`src/rtl/nyancat_sprite_renderer.sv`:
```
// Pixel stage after the VGA sync generator: scaled, animated 4-bit sprite from an external sync ROM -> 12-bit RGB.
// Optional `TEST_PATTERN_EN adds a pattern_sel input that replaces the sprite with 8 vertical colour bars.
module nyancat_sprite_renderer #(
    parameter int          H_ACTIVE    = 640,
    parameter int          V_ACTIVE    = 480,
    parameter int          SPRITE_W    = 64,
    parameter int          SPRITE_H    = 64,
    parameter int          SCALE_SHIFT = 2,
    parameter int          FRAMES      = 6,
    parameter int          FRAME_DIV   = 5,
    parameter logic [11:0] BG_RGB      = 12'h124,
    parameter int          X_W         = 10,
    parameter int          Y_W         = 10
) (
    input  logic           px_clk,
    input  logic           reset,
    input  logic           hsync_in,
    input  logic           vsync_in,
    input  logic [X_W-1:0] x_px,
    input  logic [Y_W-1:0] y_px,
    input  logic           activevideo,
`ifdef TEST_PATTERN_EN
    input  logic           pattern_sel,
`endif
    output logic [14:0]    rom_addr,
    input  logic [3:0]     rom_data,
    output logic           vga_hsync,
    output logic           vga_vsync,
    output logic [3:0]     vga_r,
    output logic [3:0]     vga_g,
    output logic [3:0]     vga_b,
    output logic [2:0]     frame_idx
);

    localparam int ADDR_W = 15;
    localparam int TX_W   = $clog2(SPRITE_W);
    localparam int TY_W   = $clog2(SPRITE_H);
    localparam int SPAN_X = SPRITE_W << SCALE_SHIFT;
    localparam int SPAN_Y = SPRITE_H << SCALE_SHIFT;
    localparam int X_OFS  = (H_ACTIVE - SPAN_X) / 2;
    localparam int Y_OFS  = (V_ACTIVE - SPAN_Y) / 2;
    localparam int DIV_W  = (FRAME_DIV > 1) ? $clog2(FRAME_DIV) : 1;

    if (FRAMES * SPRITE_W * SPRITE_H > 2 ** ADDR_W) begin : g_rom_too_big
        $error("sprite ROM image does not fit in a 15-bit address");
    end

    // ---------------- S1: sprite-space coordinates and ROM address ----------------
    // Negative offsets wrap to large unsigned values, so one compare covers both bounds.
    logic [X_W:0]        w_sx;
    logic [Y_W:0]        w_sy;
    logic                w_inside;
    logic [TX_W-1:0]     w_tx;
    logic [TY_W-1:0]     w_ty;
    logic [ADDR_W-1:0]   w_addr;

    logic [ADDR_W-1:0]   r_rom_addr;
    logic [2:0]          r_frame_idx;
    logic [DIV_W-1:0]    r_div;
    logic                r_vs_prev;
    logic [2:0]          r_hs_pipe;
    logic [2:0]          r_vs_pipe;
    logic                r_s1_active, r_s1_inside;
    logic                r_s2_active, r_s2_inside;
    logic [11:0]         r_rgb;
    logic [11:0]         w_pal;
    logic [11:0]         w_rgb_next;
    logic                w_vs_fall;

    assign w_sx     = {1'b0, x_px} - (X_W + 1)'(X_OFS);
    assign w_sy     = {1'b0, y_px} - (Y_W + 1)'(Y_OFS);
    assign w_inside = activevideo && (w_sx < (X_W + 1)'(SPAN_X)) && (w_sy < (Y_W + 1)'(SPAN_Y));
    assign w_tx     = w_sx[SCALE_SHIFT +: TX_W];
    assign w_ty     = w_sy[SCALE_SHIFT +: TY_W];
    assign w_addr   = ADDR_W'(r_frame_idx) * ADDR_W'(SPRITE_W * SPRITE_H)
                    + ADDR_W'(w_ty) * ADDR_W'(SPRITE_W)
                    + ADDR_W'(w_tx);

`ifdef TEST_PATTERN_EN
    logic [X_W-1:0] w_bar_full;
    logic [2:0]     w_bar;
    logic           r_s1_pat, r_s2_pat;
    logic [2:0]     r_s1_bar, r_s2_bar;
    logic [11:0]    w_bar_rgb;

    assign w_bar_full = x_px >> 6;
    assign w_bar      = (w_bar_full > X_W'(7)) ? 3'd7 : w_bar_full[2:0];

    always_ff @(posedge px_clk or posedge reset) begin
        if (reset) begin
            r_s1_pat <= 1'b0;
            r_s1_bar <= 3'd0;
            r_s2_pat <= 1'b0;
            r_s2_bar <= 3'd0;
        end else begin
            r_s1_pat <= pattern_sel;
            r_s1_bar <= w_bar;
            r_s2_pat <= r_s1_pat;
            r_s2_bar <= r_s1_bar;
        end
    end

    always_comb begin
        w_bar_rgb = 12'h000;
        case (r_s2_bar)
            3'd0:    w_bar_rgb = 12'hFFF;
            3'd1:    w_bar_rgb = 12'hFF0;
            3'd2:    w_bar_rgb = 12'h0FF;
            3'd3:    w_bar_rgb = 12'h0F0;
            3'd4:    w_bar_rgb = 12'hF0F;
            3'd5:    w_bar_rgb = 12'hF00;
            3'd6:    w_bar_rgb = 12'h00F;
            default: w_bar_rgb = 12'h000;
        endcase
    end
`endif

    // NOTE: every clocked process uses non-blocking assignments so all flops update from pre-edge values.
    always_ff @(posedge px_clk or posedge reset) begin
        if (reset) begin
            r_rom_addr  <= '0;
            r_s1_active <= 1'b0;
            r_s1_inside <= 1'b0;
            r_s2_active <= 1'b0;
            r_s2_inside <= 1'b0;
            r_hs_pipe   <= 3'b111;
            r_vs_pipe   <= 3'b111;
        end else begin
            if (w_inside) begin
                r_rom_addr <= w_addr;
            end
            r_s1_active <= activevideo;
            r_s1_inside <= w_inside;
            r_s2_active <= r_s1_active;
            r_s2_inside <= r_s1_inside;
            r_hs_pipe   <= {r_hs_pipe[1:0], hsync_in};
            r_vs_pipe   <= {r_vs_pipe[1:0], vsync_in};
        end
    end

    // ---------------- Animation: step the frame every FRAME_DIV vsync falls ----------------
    assign w_vs_fall = r_vs_prev && !vsync_in;

    always_ff @(posedge px_clk or posedge reset) begin
        if (reset) begin
            r_vs_prev   <= 1'b1;
            r_div       <= '0;
            r_frame_idx <= 3'd0;
        end else begin
            r_vs_prev <= vsync_in;
            if (w_vs_fall) begin
                if (r_div == DIV_W'(FRAME_DIV - 1)) begin
                    r_div       <= '0;
                    r_frame_idx <= (r_frame_idx == 3'(FRAMES - 1)) ? 3'd0 : r_frame_idx + 3'd1;
                end else begin
                    r_div <= r_div + 1'b1;
                end
            end
        end
    end

    // ---------------- S3: palette lookup on the ROM's registered index ----------------
    // NOTE: combinational blocks assign a default first so no path can infer a latch.
    always_comb begin
        w_pal = BG_RGB;
        case (rom_data)
            4'h0: w_pal = BG_RGB;
            4'h1: w_pal = 12'h000;
            4'h2: w_pal = 12'hFFF;
            4'h3: w_pal = 12'hFC9;
            4'h4: w_pal = 12'hF9F;
            4'h5: w_pal = 12'hF39;
            4'h6: w_pal = 12'h999;
            4'h7: w_pal = 12'hF99;
            4'h8: w_pal = 12'hF00;
            4'h9: w_pal = 12'hF90;
            4'hA: w_pal = 12'hFF0;
            4'hB: w_pal = 12'h3F0;
            4'hC: w_pal = 12'h09F;
            4'hD: w_pal = 12'h63F;
            4'hE: w_pal = 12'h666;
            4'hF: w_pal = 12'hCCC;
            default: w_pal = BG_RGB;
        endcase
    end

    always_comb begin
        w_rgb_next = 12'h000;
        if (r_s2_active) begin
            w_rgb_next = r_s2_inside ? w_pal : BG_RGB;
`ifdef TEST_PATTERN_EN
            if (r_s2_pat) begin
                w_rgb_next = w_bar_rgb;
            end
`endif
        end
    end

    always_ff @(posedge px_clk or posedge reset) begin
        if (reset) begin
            r_rgb <= 12'h000;
        end else begin
            r_rgb <= w_rgb_next;
        end
    end

    assign rom_addr  = r_rom_addr;
    assign frame_idx = r_frame_idx;
    assign vga_hsync = r_hs_pipe[2];
    assign vga_vsync = r_vs_pipe[2];
    assign vga_r     = r_rgb[11:8];
    assign vga_g     = r_rgb[7:4];
    assign vga_b     = r_rgb[3:0];

endmodule
```
`config.mk`:
```
export PLATFORM = asap7
export DESIGN_NAME = nyancat_sprite_renderer
export DESIGN_NICKNAME = d
export VERILOG_FILES = /design/src/rtl/nyancat_sprite_renderer.sv
export SDC_FILE = /design/constraint.sdc
export NUM_CORES = 1
export LEC_CHECK = 0
export BUFFER_PORTS_ARGS = -buffer_cell BUFx2_ASAP7_75t_R
export CAP_MARGIN = 20
export CORE_AREA = 1 1 9.7 8.2
export CORNER = TC
export CTS_CLUSTER_DIAMETER = 30
export DETAILED_ROUTE_END_ITERATION = 12
export DIE_AREA = 0 0 10.7 9.2
export GPL_TIMING_DRIVEN = 0
export PLACE_DENSITY = 0.79
export SYNTH_ARGS = -nofsm -noshare
export SYNTH_HDL_FRONTEND = slang
export SYNTH_SLANG_ARGS = --single-unit
```
`constraint.sdc`:
```
# times in ps, capacitances in fF
create_clock -name px_clk -period 310 [get_ports px_clk]
set_clock_uncertainty 10 [all_clocks]
set_input_delay 62 -clock px_clk [delete_from_list [all_inputs] [get_ports px_clk]]
set_output_delay 62 -clock px_clk [all_outputs]
set_load 2 [all_outputs]
```
-- Word level (Yosys, flattened, before mapping)
Memory sizes are Yosys's and may differ from the RTL's.
Cells that the tools add are included.
- $add $sub $neg: 6
- magnitude comparators: 2
- equality and inequality tests: 2
- multiplexer cells: 4
- reduce and logical (&&, ||, !) cells: 5
- operator list (kind ; count):
    $mux 12 ; 2
    $lt 11x9->1 const B ; 2
    $add 15x12->15 ; 1
    $add 15x6->15 ; 1
    $sub 10x7->11 const B ; 1
    $sub 10x8->11 const B ; 1
    $add 3x1->3 const B ; 2
    $eq 3x3->1 const B ; 2
    $mux 3 ; 2
    $logic_and 1x1->1 ; 3
    $reduce_and 2->1 ; 1
    $logic_not 1->1 ; 1
- register bits after elaboration: 44
- ROM bits: 192
- word-level logic and storage cells: 31
- memories: 1
- memories (name ; words ; bits a word ; read ports ; clocked after memory_dff ; write ports ; line ; RTL):
    (no name shown) ; 16 ; 12 ; 1 ; 0 ; 0 ; 166 ; case (rom_data)

-- Logic depth before layout (Yosys ltp)
Gate-level depths: netlist of the first run.
- word-level depth: 4
- mapped depth: 6
- mapped depth without buffers: 5

-- Worst setup path after synthesis of the first run
No wires, ideal clock.
- path type: input -> register
- start: in activevideo
- end: reg r_rom_addr[0], in the netlist rom_addr[0]
- data arrival time: 206.8 ps
- required time: 281.2 ps
- slack: 74.4 ps
- cell stages on the path: 6
- cells stage by stage: INVx1 OR3x1 OR3x2 INVx4 BUFx12f OA21x2
- longest elaborated chain between the ends: 2
- ends and longest elaborated chain (item ; line ; RTL):
    start, declared ; 21 ; input logic activevideo,
    $logic_and 1x1->1 (2 in series) ; 72 ; assign w_inside = activevideo && (w_sx < (X_W + 1)'(SPAN_X)) && (w_sy < (Y_W + 1)'(SPAN_Y));
    named net w_inside ; 52 ; logic w_inside;
    end signal, assigned ; 130 ; r_rom_addr <= w_addr;
    end, declared ; 57 ; logic [ADDR_W-1:0] r_rom_addr;
The timed path passes the listed nets, and every way through them passes these cells.
A chain may end at the register's enable or synchronous reset.

-- Worst setup path in the final report of the first run
- start: reg r_frame_idx[2], in the netlist frame_idx[2]
- end: out frame_idx[2]
- RTL lines (item ; line ; RTL):
    start, declared ; 58 ; logic [2:0] r_frame_idx;
    start signal, assigned ; 154 ; r_frame_idx <= (r_frame_idx == 3'(FRAMES - 1)) ? 3'd0 : r_frame_idx + 3'd1;
    end, declared ; 32 ; output logic [2:0] frame_idx
No word-level cell between the ends.

==> results.md, run 1 <==
- GP Congestion: ~0.54
- Inserted Diodes: 0
- Maximum VDD drop: about 0.0024 V
- DR WL/cell: around 1.3 microns
- Mapped Cells: 217
- GRT Total Usage: 6.69%
- Crit path capture: frame_idx[2]
- Yosys cell types: 29
- Critical path type: reg -> out
- Combined area of the multi-input logic cells: 11.8 sq um
- Later-pin clock latency in the skew report: 54 ps
- Vias: 2175
- R2r setup slk: 75 ps
- Seq. cell area: 16.3 sq um
- Delay-heaviest family, CP: flip-flops
- Tightest Pin Transition: 66.2 ps
- Syn Std Cell Area: 31.5 sq um
- Leak: 27.0 nW
- Vias in the first global route: 2118
- Number of I/O pins: 61
- CP required: around 240 ps
- Antenna Violating Nets Remaining: 0
- Fmax achieved: 3760 MHz
- Hold Buf Count CTS: 3
- Num CTS Buffers: 5
- Status: completed
- Die W: between 10 and 15 microns
- Yosys warns: 1
- Non-Filler Cell Area, Final: 40.3 sq um
- DRT Wirelength: 510 microns
- Clock Sinks: 43
- RSZ-0062 raised after global routing: no
- Final setup fails: 0
- DIE AREA: 98.4 sq um
- Synth-to-layout area growth: 28.0%
- Most numerous cell in the Yosys netlist: INVx1
- CTS clock-pin slew for the worst setup and hold paths: 39 ps
- Starting Density: around half
- Largest net degree at the start of global routing: 31
- Post-synth top flop: DFFASRHQNx1
- RR Endpoint: frame_idx[1]$_DFFE_PP0P_
- Mean area per synthesized cell: 0.145 sq um
- Synthesis-stage register bit count: 43
- Layout Nets: roughly 360
- First-pass GRT wire length: 870 microns
- Reg-to-Reg Start: r_vs_pipe[0]$_DFF_PP1_
- Clk buf depth: 2
- GR Overflow Total: 0
- Hold Vio Cnt, Final: 0
- Pwr dens: 11300 nW/um^2
- DP HPWL: 409 microns
- Worst Setup Start Kind: flip-flop
- Sequential element share of the synthesized area: 51.8%
- Share of cells above drive strength 1: 39.8%
- Largest cells by area after synthesis: DFFASRHQNx1 (52%), INVx1 (7.2%), OA21x2 (5.8%)
- Initial DRT Pass Iterations: 3
- Critical path's largest stage delay: 73 ps
- Critical Path End Type: output pin
- Die height: 9.20 microns
- Placed Cells: around 370
- Core Footprint: between 60 and 70 sq um
- Iter 0 DRT Violations: 43
- DRC errors left: 0
- Async SR Flop Fraction: 100%
- Critical Path Source: frame_idx[2]$_DFFE_PP0P_
- Setup TNS: 0 ps
- Post CTS Setup Buffer Count: 0
- Synth area leader: DFFASRHQNx1
- Num rows: 26
- Max cap viols: 0
- Htree depth: 2
- Vias per cell: ~5.7
- Worst path slowest cell: DFFASRHQNx1
- Fill count: about 340
- WHS: 2.38 ps
- Fin crit share: 85.9%
- Clock root buffer: BUFx2
- Input/output buffers: 56
- Max_slew headroom: about four fifths
- Crit path DAT: 194 ps
- Largest fanout on the critical path: 3
- Synth cell count leaders: INVx1 (52), DFFASRHQNx1 (43), OA21x2 (18)
- Post-Layout Cell Count: 379
- Critical Path Stages: 3
- Buf/Inv on CP: 3
- FF-to-FF path depth: 4
- Post-place instance area: 39.3 sq um
- Critical-path cell list: INVx1 -> BUFx2 -> BUFx2
- Slew Viols, Final: 0
- CTS tree: done
- CTS resizes: 0
- Hold Path Class: in -> async
- Top cell by count, worst path: BUFx2
- Top cell type's share of synthesized area: slightly above 50%
- Post-layout minimum cycle time: 266 ps
==> where the power goes <==
group / total (W) / switching (W) / internal [W] / leakage (nW)
registers: 0.000197 / 0.0000190 / 0.000178 / 7.35
clock network: 0.0000944 / 0.0000523 / 0.0000421 / 0.964
logic: 0.000164 / 0.0000821 / 0.0000816 / 18.7
==> cells in the final DEF (no fill, tap or decap), types with 3 or more instances in the layout <==
master	n
OR3x1	9
AND3x1	5
AOI21x1	5
OR2x2	3
OA21x2	18
NAND2x1	4
OA211x2	8
AO21x1	11
XOR2x2	4
INVx1	51
OR4x1	12
DFFASRHQNx1	43
BUFx2	74
AND2x2	6
TIEHIx1	43
XNOR2x2	6
NOR2x1	5
==> metal layers <==
| metal | wire length (microns) | track usage (%) | vias to the layer above |
|---|---|---|---|
| M7 | 0 | 0 | - |
| M6 | 0 | 0 | 0 |
| M5 | 23 | 2.42 | 0 |
| M4 | 62 | 3.81 | 34 |
| M3 | 257 | 13.6 | 117 |
| M2 | 167 | 12.9 | 1153 |
| M1 | - | - | 871 |
==> final cells by class <==
| class | count | share of cell area [%] |
|---|---|---|
| flip-flops and latches | 43 | 40.4 |
| multi-input cells | 109 | 29.3 |
| repair buffers | 60 | 11.5 |
| inverters | 53 | 5.90 |
| tie cells | 43 | 4.67 |
| well taps | 52 | 3.76 |
| plain buffers | 11 | 2.46 |
| clock buffers | 7 | 1.85 |
| clock inverters | 1 | 0.181 |
==> through the flow <==
stage	utilization (%)	worst slack [ps]	power [W]
finish	66.4	43.9	0.000455
global route	66.4	33.7	0.000471
CTS	66.4	42.6	0.000457
detailed placement	64.7	39.8	0.000366
global placement	64.2	10.9	0.000362
floorplan	-	63.6	0.000315
==> registers in the layout (all words and copies together), names as in the netlist <==
register,flops
rom_addr,15
frame_idx,3
r_rgb,12
r_s1_active,1
r_hs_pipe,3
r_vs_pipe,3
r_s1_inside,1
r_s2_active,1
r_s2_inside,1
r_div,3
==> worst min path at each step <==
| stage | start | end | slack, ps |
|---|---|---|---|
| global route | reset | r_rgb[5]$_DFF_PP0_ | 0.9 |
| finish | reset | r_rgb[5]$_DFF_PP0_ | 2 |
| detailed placement | r_s1_active$_DFF_PP0_ | r_s2_active$_DFF_PP0_ | 37 |
| global placement | r_vs_pipe[1]$_DFF_PP1_ | r_vs_pipe[2]$_DFF_PP1_ | 37 |
| CTS | reset | r_rgb[5]$_DFF_PP0_ | 3 |
| floorplan | r_hs_pipe[0]$_DFF_PP1_ | r_hs_pipe[1]$_DFF_PP1_ | 37 |
==> cell families (layout without fill, tap and decap cells) <==
kind of cell | count (synthesis) | after routing | share of synthesized area (%)
XOR/XNOR | 11 | 11 | 5.65
AO/OA/AOI/OAI | 47 | 47 | 16.4
AND/OR/NAND/NOR | 50 | 50 | 15.0
buffers and inverters | 64 | 132 | 10.6
adder cells (fa/ha/maj) | 1 | 1 | 0.417
flip-flops | 43 | 43 | 51.8
other | 1 | 43 | 0.139
Note: power is estimated with default switching activity, not from simulation.
==> run 2: changes to the inputs <==
- ABC_AREA: unset -> 1
- CORE_AREA: 1 1 9.7 8.2 -> 1 1 9.9 8.3
- DIE_AREA: 0 0 10.7 9.2 -> 0 0 10.9 9.3
- PLACE_DENSITY: 0.79 -> 0.8
==> results.md, run 2 <==
- Vias per cell: 5.60 (-2.3%)
- Mapped Cells: 236 (+8.8%)
- Sequential element share of the synthesized area: 48.8% (-3.0 points)
- Reg-to-Reg Start: r_div[0]$_DFFE_PP0P_
- Leak: 26.6 nW (-1.6%)
- Input/output buffers: 55 (-1.8%)
- Logic pwr share: 40.6% (+4.7 points)
- Largest net degree at the start of global routing: 27 (-13%)
- Core Footprint: 62.2 sq um (+2.5%)
- RSZ-0062 raised after global routing: no
- Later-pin clock latency in the skew report: 53 ps (-2 ps)
- Post-synth top flop: DFFASRHQNx1
- Die W: 10.9 microns (+1.9%)
- Hold Path Class: in -> async
- Inserted Diodes: 0 (unchanged)
- Clk pwr share: 18.9% (-1.8 points)
- Vias: 2225 (+2.3%)
- Maximum VDD drop: 0.00310 V (+27%)
- Sequential share of power: 40.5% (-2.8 points)
- Fmax achieved: 3550 MHz (-5.5%)
- Iter 0 DRT Violations: 25 (-42%)
- Mean area per synthesized cell: 0.142 sq um (-2.4%)
- Int Pwr: 0.000305 W (+0.85%)
- Num rows: 26 (unchanged)
- Most numerous cell in the Yosys netlist: INVx1
- Synth area leader: DFFASRHQNx1
- Largest fanout on the critical path: 4 (+1)
- DIE AREA: 101 sq um (+3.0%)
- Max cap viols: 0 (unchanged)
- R2r setup slk: 86 ps (+11 ps)
- Htree depth: 2 (unchanged)
- Slew Viols, Final: 0 (unchanged)
- Layout Nets: 373 (+5.1%)
- GR Overflow Total: 0 (unchanged)
- DP HPWL: 427 microns (+4.5%)
- First-pass GRT wire length: 935 microns (+7.5%)
- Synth-to-layout area growth: 26.0%
- Critical path type: reg -> out
- Die height: 9.30 microns (+1.1%)
- Syn Std Cell Area: 33.4 sq um (+6.1%)
- Critical Path End Type: output pin
- Yosys cell types: 21 (-28%)
- Clk buf depth: 2 (unchanged)
- Yosys warns: 1 (unchanged)
- Commonest cells after routing, fill and taps aside: BUFx2 (71), INVx1 (56), DFFASRHQNx1 (43), TIEHIx1 (43), AOI21x1 (27)
- Max_slew headroom: 71.2% (-8.1 points)
- Pwr dens: 11400 nW/um^2 (+1.3%)
- Synthesis-stage register bit count: 43 (unchanged)
- CTS tree: done
- Crit path DAT: 210 ps (+15 ps)
- Starting Density: 53.8% (+1.8 points)
- Initial DRT Pass Iterations: 2 (-1)
- Async SR Flop Fraction: 100% (unchanged)
- CTS clock-pin slew for the worst setup and hold paths: 37 ps (-2 ps)
- Number of I/O pins: 61 (unchanged)
- Status: completed
- Hold Vio Cnt, Final: 0 (unchanged)
- Post-Layout Cell Count: 397 (+4.7%)
- Clock Sinks: 43 (unchanged)
- Largest register FFs: 15 (unchanged)
- GRT Total Usage: 6.93% (+0.24 points)
- RR Endpoint: frame_idx[0]$_DFFE_PP0P_
- Post-layout minimum cycle time: 282 ps (+15.4 ps)
- Placed Cells: 386 (+4.9%)
- Most common cell after layout, fill and taps aside: BUFx2
- FF-to-FF path depth: 4 (unchanged)
- CP required: 238 ps (about the same)
- Setup TNS: 0 ps (unchanged)
- Num CTS Buffers: 5 (unchanged)
- Top cell type's share of synthesized area: 48.8% (-3.0 points)
- GP Congestion: 0.532 (-1.6%)
- CTS resizes: 0 (unchanged)
- Final setup fails: 0 (unchanged)
- Net Sw Frac: 36.8% (+3.1 points)
- Tightest Pin Transition: 92.2 ps (+26.1 ps)
- Largest cells by area after synthesis: DFFASRHQNx1 (49%), AOI21x1 (9.4%), NOR2x2 (7.9%)
- DRT Wirelength: 530 microns (+3.9%)
- Switching power: 0.000178 W (+16%)
- Fin crit share: 90.8% (+5.0 points)
- Antenna Violating Nets Remaining: 0 (unchanged)
- Synth cell count leaders: INVx1 (57), DFFASRHQNx1 (43), AOI21x1 (27)
- DRC errors left: 0 (unchanged)
- Worst Setup Start Kind: flip-flop
- DR WL/cell: 1.34 microns (-0.79%)
- Share of cells above drive strength 1: 33.3% (-6.4 points)
- Clock root buffer: BUFx2
- Vias in the first global route: 2234 (+5.5%)
==> run 2: cell type report <==
| cell class | instances | area (sq um) |
|---|---|---|
| fillers | 353 | 20.0 |
| well taps | 52 | 1.52 |
| plain buffers | 8 | 0.773 |
| multi-input cells | 124 | 13.6 |
| repair buffers | 59 | 4.55 |
| flip-flops and latches | 43 | 16.3 |
| inverters | 60 | 2.70 |
| tie cells | 43 | 1.88 |
| clock buffers | 8 | 0.787 |
==> run 2: worst max path at each step <==
stage	startpoint	endpoint	slack [ps]	depth (start not counted)
floorplan	y_px[9]	rom_addr[0]$_DFFE_PP0P_	60	7
global placement	reset	r_hs_pipe[0]$_DFF_PP1_	8	2
detailed placement	x_px[6]	rom_addr[3]$_DFFE_PP0P_	10	8
CTS	frame_idx[0]$_DFFE_PP0P_	frame_idx[0]	26	3
global route	frame_idx[0]$_DFFE_PP0P_	frame_idx[0]	19	3
finish	frame_idx[0]$_DFFE_PP0P_	frame_idx[0]	28	3
==> run 2: power groups by stage <==
stage                Clock, W  Sequential (W)  Combinational, W
finish              0.0000911        0.000195          0.000196
global route        0.0000957        0.000197          0.000207
CTS                 0.0000926        0.000195          0.000198
detailed placement          0        0.000200          0.000196
global placement            0        0.000200          0.000193
floorplan                   0        0.000199          0.000147
==> run 2: metrics by stage <==
stage          hold WS [ps]  setup slack (ps)  utilization (%)  power, W  area (sq um)
6_report               7.86              28.4             67.8  0.000482          42.1
5_1_grt                6.75              19.5             67.8  0.000500          42.1
4_1_cts                7.21              25.8             67.8  0.000486          42.1
3_5_place_dp           37.4              9.71             66.1  0.000397          41.1
3_3_place_gp           36.9              8.03             65.6  0.000393          40.8
2_1_floorplan          36.6              60.5                -  0.000345          35.3
==> run 2: cells by family after synthesis <==
group	count (synthesis)	share of synthesized area, %
AOI/OAI and AO/OA	60	19.0
xor gates and xnor gates	6	2.88
buffers and inverters	68	10.3
DFF	43	48.8
other	1	0.131
and+or+nand+nor	58	18.8
==> run 2: timing repair <==
item                      CTS  global route
hold buffers                3             0
setup buffers               0             0
hold endpoints to repair    3             0
==> run 2: per-layer routing <==
layer | vias to the layer above | wire [microns] | global-route usage [%] | share of wire (%)
M4 | 31 | 33 | 2.38 | 6.2
M7 | - | 0 | 0 | 0
M6 | 0 | 0 | 0 | 0
M3 | 108 | 267 | 14.2 | 50
M2 | 1205 | 199 | 14.5 | 38
M1 | 881 | - | - | -
M5 | 0 | 30 | 2.79 | 5.7
==> run 2: critical path: stages, from the launching register on <==
cell and delay [ps]:
DFFASRHQNx1 79, INVx1 32, BUFx2 26, BUFx2 20
==> run 3: changes to the inputs <==
- CELL_PAD_IN_SITES_DETAIL_PLACEMENT: unset -> 1
- CELL_PAD_IN_SITES_GLOBAL_PLACEMENT: unset -> 1
- CORE_AREA: 1 1 9.9 8.3 -> 1 1 11 9.2
- DIE_AREA: 0 0 10.9 9.3 -> 0 0 12 10.2
- PLACE_DENSITY: 0.8 -> unset
- PLACE_DENSITY_LB_ADDON: unset -> 0.1
- REMOVE_ABC_BUFFERS: unset -> 1
==> results.md, run 3 (synthesized netlist as in run 2, its figures left out) <==
- Status: completed
- Leak: 25.8 nW (-2.7%)
- DRT Wirelength: 535 microns (+0.94%)
- Clock Sinks: 43 (unchanged)
- DRC errors left: 0 (unchanged)
- CTS clock-pin slew for the worst setup and hold paths: 36 ps (about the same)
- DR WL/cell: 1.34 microns (+0.44%)
- GR Overflow Total: 0 (unchanged)
- Clk buf depth: 2 (unchanged)
- Initial DRT Pass Iterations: 3 (+1)
- Maximum VDD drop: 0.00269 V (-13%)
- Max cap viols: 0 (unchanged)
- Clock root buffer: BUFx2
- First-pass GRT wire length: 916 microns (-2.0%)
- Crit path DAT: 330 ps (+120 ps)
- Core Footprint: 80.5 sq um (+29%)
- Fmax achieved: 3420 MHz (-3.6%)
- Hold Vio Cnt, Final: 0 (unchanged)
- Fin crit share: 94.2% (+3.4 points)
- Post-place instance area: 40.9 sq um (-0.64%)
- Logic pwr share: 39.7% (-0.9 points)
- Switching power: 0.000175 W (-1.6%)
- Iter 0 DRT Violations: 14 (-44%)
- Final setup fails: 0 (unchanged)
- Antenna Violating Nets Remaining: 0 (unchanged)
- Post CTS Setup Buffer Count: 0 (unchanged)
- Vias: 2074 (-6.8%)
- Post-layout minimum cycle time: 292 ps (+10.4 ps)
- Input/output buffers: 56 (+1.8%)
- Die height: 10.2 microns (+9.7%)
- Number of I/O pins: 61 (unchanged)
- Vias in the first global route: 2146 (-3.9%)
- CTS tree: done
- Most common cell after layout, fill and taps aside: BUFx2
- Die W: 12 microns (+10%)
- Worst Setup Start Kind: input port
- CP required: 348 ps (+110 ps)
- DIE AREA: 122 sq um (+21%)
- Commonest cells after routing, fill and taps aside: BUFx2 (65), INVx1 (56), DFFASRHQNx1 (43), TIEHIx1 (43), AOI21x1 (27)
- GRT Total Usage: 5.80% (-1.1 points)
- Clk pwr share: 19.1% (+0.2 points)
- Sequential share of power: 41.2% (+0.7 points)
- Pre-CTS setup slack: -42.3 ps (-52.0 ps)
- Slew Viols, Final: 0 (unchanged)
- Setup TNS: 0 ps (unchanged)
- Largest net degree at the start of global routing: 24 (-11%)
- Fin worst setup slack: 18.0 ps (-10.4 ps)
- M4 Wirelength: 33 microns (unchanged)
- Placed Cells: 388 (+0.52%)
- DP HPWL: 431 microns (+0.80%)
- Num rows: 30 (+15%)
- Hold Path Class: in -> reg
- Tightest Pin Transition: 259 ps (+167 ps)
- Post-Layout Cell Count: 399 (+0.50%)
- Pwr dens: 11300 nW/um^2 (-1.0%)
- Share of cells above drive strength 1: 32.2% (-1.2 points)
- Largest fanout on the critical path: 16 (+12)
- Max_slew headroom: 19.0% (-52 points)
- Net Sw Frac: 36.8% (about the same)
- Inserted Diodes: 0 (unchanged)
- Non-Filler Cell Area, Final: 41.9 sq um (-0.62%)
- Vias per cell: 5.20 (-7.3%)
- Later-pin clock latency in the skew report: 53 ps (about the same)
- Wire length on M3: 259 microns (-3.0%)
- Starting Density: 41.5% (-12 points)
- GP Congestion: 0.513 (-3.6%)
- M2 WL: 209 microns (+5.0%)
- Critical Path End Type: flip-flop
- Num CTS Buffers: 5 (unchanged)
- RSZ-0062 raised after global routing: no
- Largest register FFs: 15 (unchanged)
- Layout Nets: 367 (-1.6%)
- R2r setup slk: 85 ps (about the same)
- Htree depth: 2 (unchanged)
- Critical path type: in -> reg
- Synth-to-layout area growth: 25.3%
- Int Pwr: 0.000299 W (-1.7%)
[run 3: cell types whose count changed in the layout (fill, tap and decap cells not counted), sizes merged]
cell,delta
BUF,-6
[run 3: area by class of cell]
cell class	instances	area (sq um)
Clock buffer	8	0.787
Fill cell	581	38.6
Inverter	60	2.70
Multi-Input combinational cell	124	13.6
Sequential cell	43	16.3
Tap cell	60	1.75
Tie cell	43	1.88
Timing Repair Buffer	61	4.83
[run 3: per-layer routing]
layer  share of wire, %  global-route usage (%)  vias to the layer above
M1                    -                       -                      869
M2                   39                    11.8                     1094
M3                   48                    12.0                       76
M4                  6.2                    2.17                       35
M5                  5.8                    2.39                        0
M6                    0                       0                        0
M7                    0                       0                        -
[run 3: critical path, stage by stage]
cell     delay [ps]
BUFx2            22
INVx3            13
OAI21x1          11
AOI21x1          39
BUFx10           42
OAI21x1          91
NOR2x1           31
NOR2x1           15
[run 3: final timing paths]
check | depth (start not counted) | end | from
worst max-delay path | 8 | rom_addr[9]$_DFFE_PP0P_ | x_px[6]
worst min-delay path | 2 | r_hs_pipe[0]$_DFF_PP1_ | hsync_in
worst max register to register | 4 | r_rgb[7]$_DFF_PP0_ | r_s2_active$_DFF_PP0_
worst min register to register | 1 | r_s2_inside$_DFF_PP0_ | r_s1_inside$_DFF_PP0_
max in group asynchronous | 3 | r_s1_inside$_DFF_PP0_ | reset
min in group asynchronous | 2 | rom_addr[6]$_DFFE_PP0P_ | reset
[run 3: power groups by stage]
stage / combinational [W] / clock [W] / sequential [W]
2_1_floorplan: 0.000139 / 0 / 0.000199
3_3_place_gp: 0.000186 / 0 / 0.000200
3_5_place_dp: 0.000191 / 0 / 0.000200
4_1_cts: 0.000191 / 0.0000937 / 0.000196
5_1_grt: 0.000200 / 0.0000970 / 0.000197
6_report: 0.000188 / 0.0000907 / 0.000195
[run 3: through the flow]
step / utilization, % / total power (W) / hold WS, ps
6_report: 52.0 / 0.000474 / 9.89
5_1_grt: 52.0 / 0.000495 / 4.09
4_1_cts: 52.0 / 0.000481 / 7.11
3_5_place_dp: 50.8 / 0.000391 / 37.8
3_3_place_gp: 50.1 / 0.000387 / 36.7
2_1_floorplan: - / 0.000338 / 36.6
[run 3: repair_timing]
action,in CTS,in global routing
hold endpoints to repair,3,0
hold buffers,3,0
endpoints found under the setup margin,0,0
resized for setup,0,0
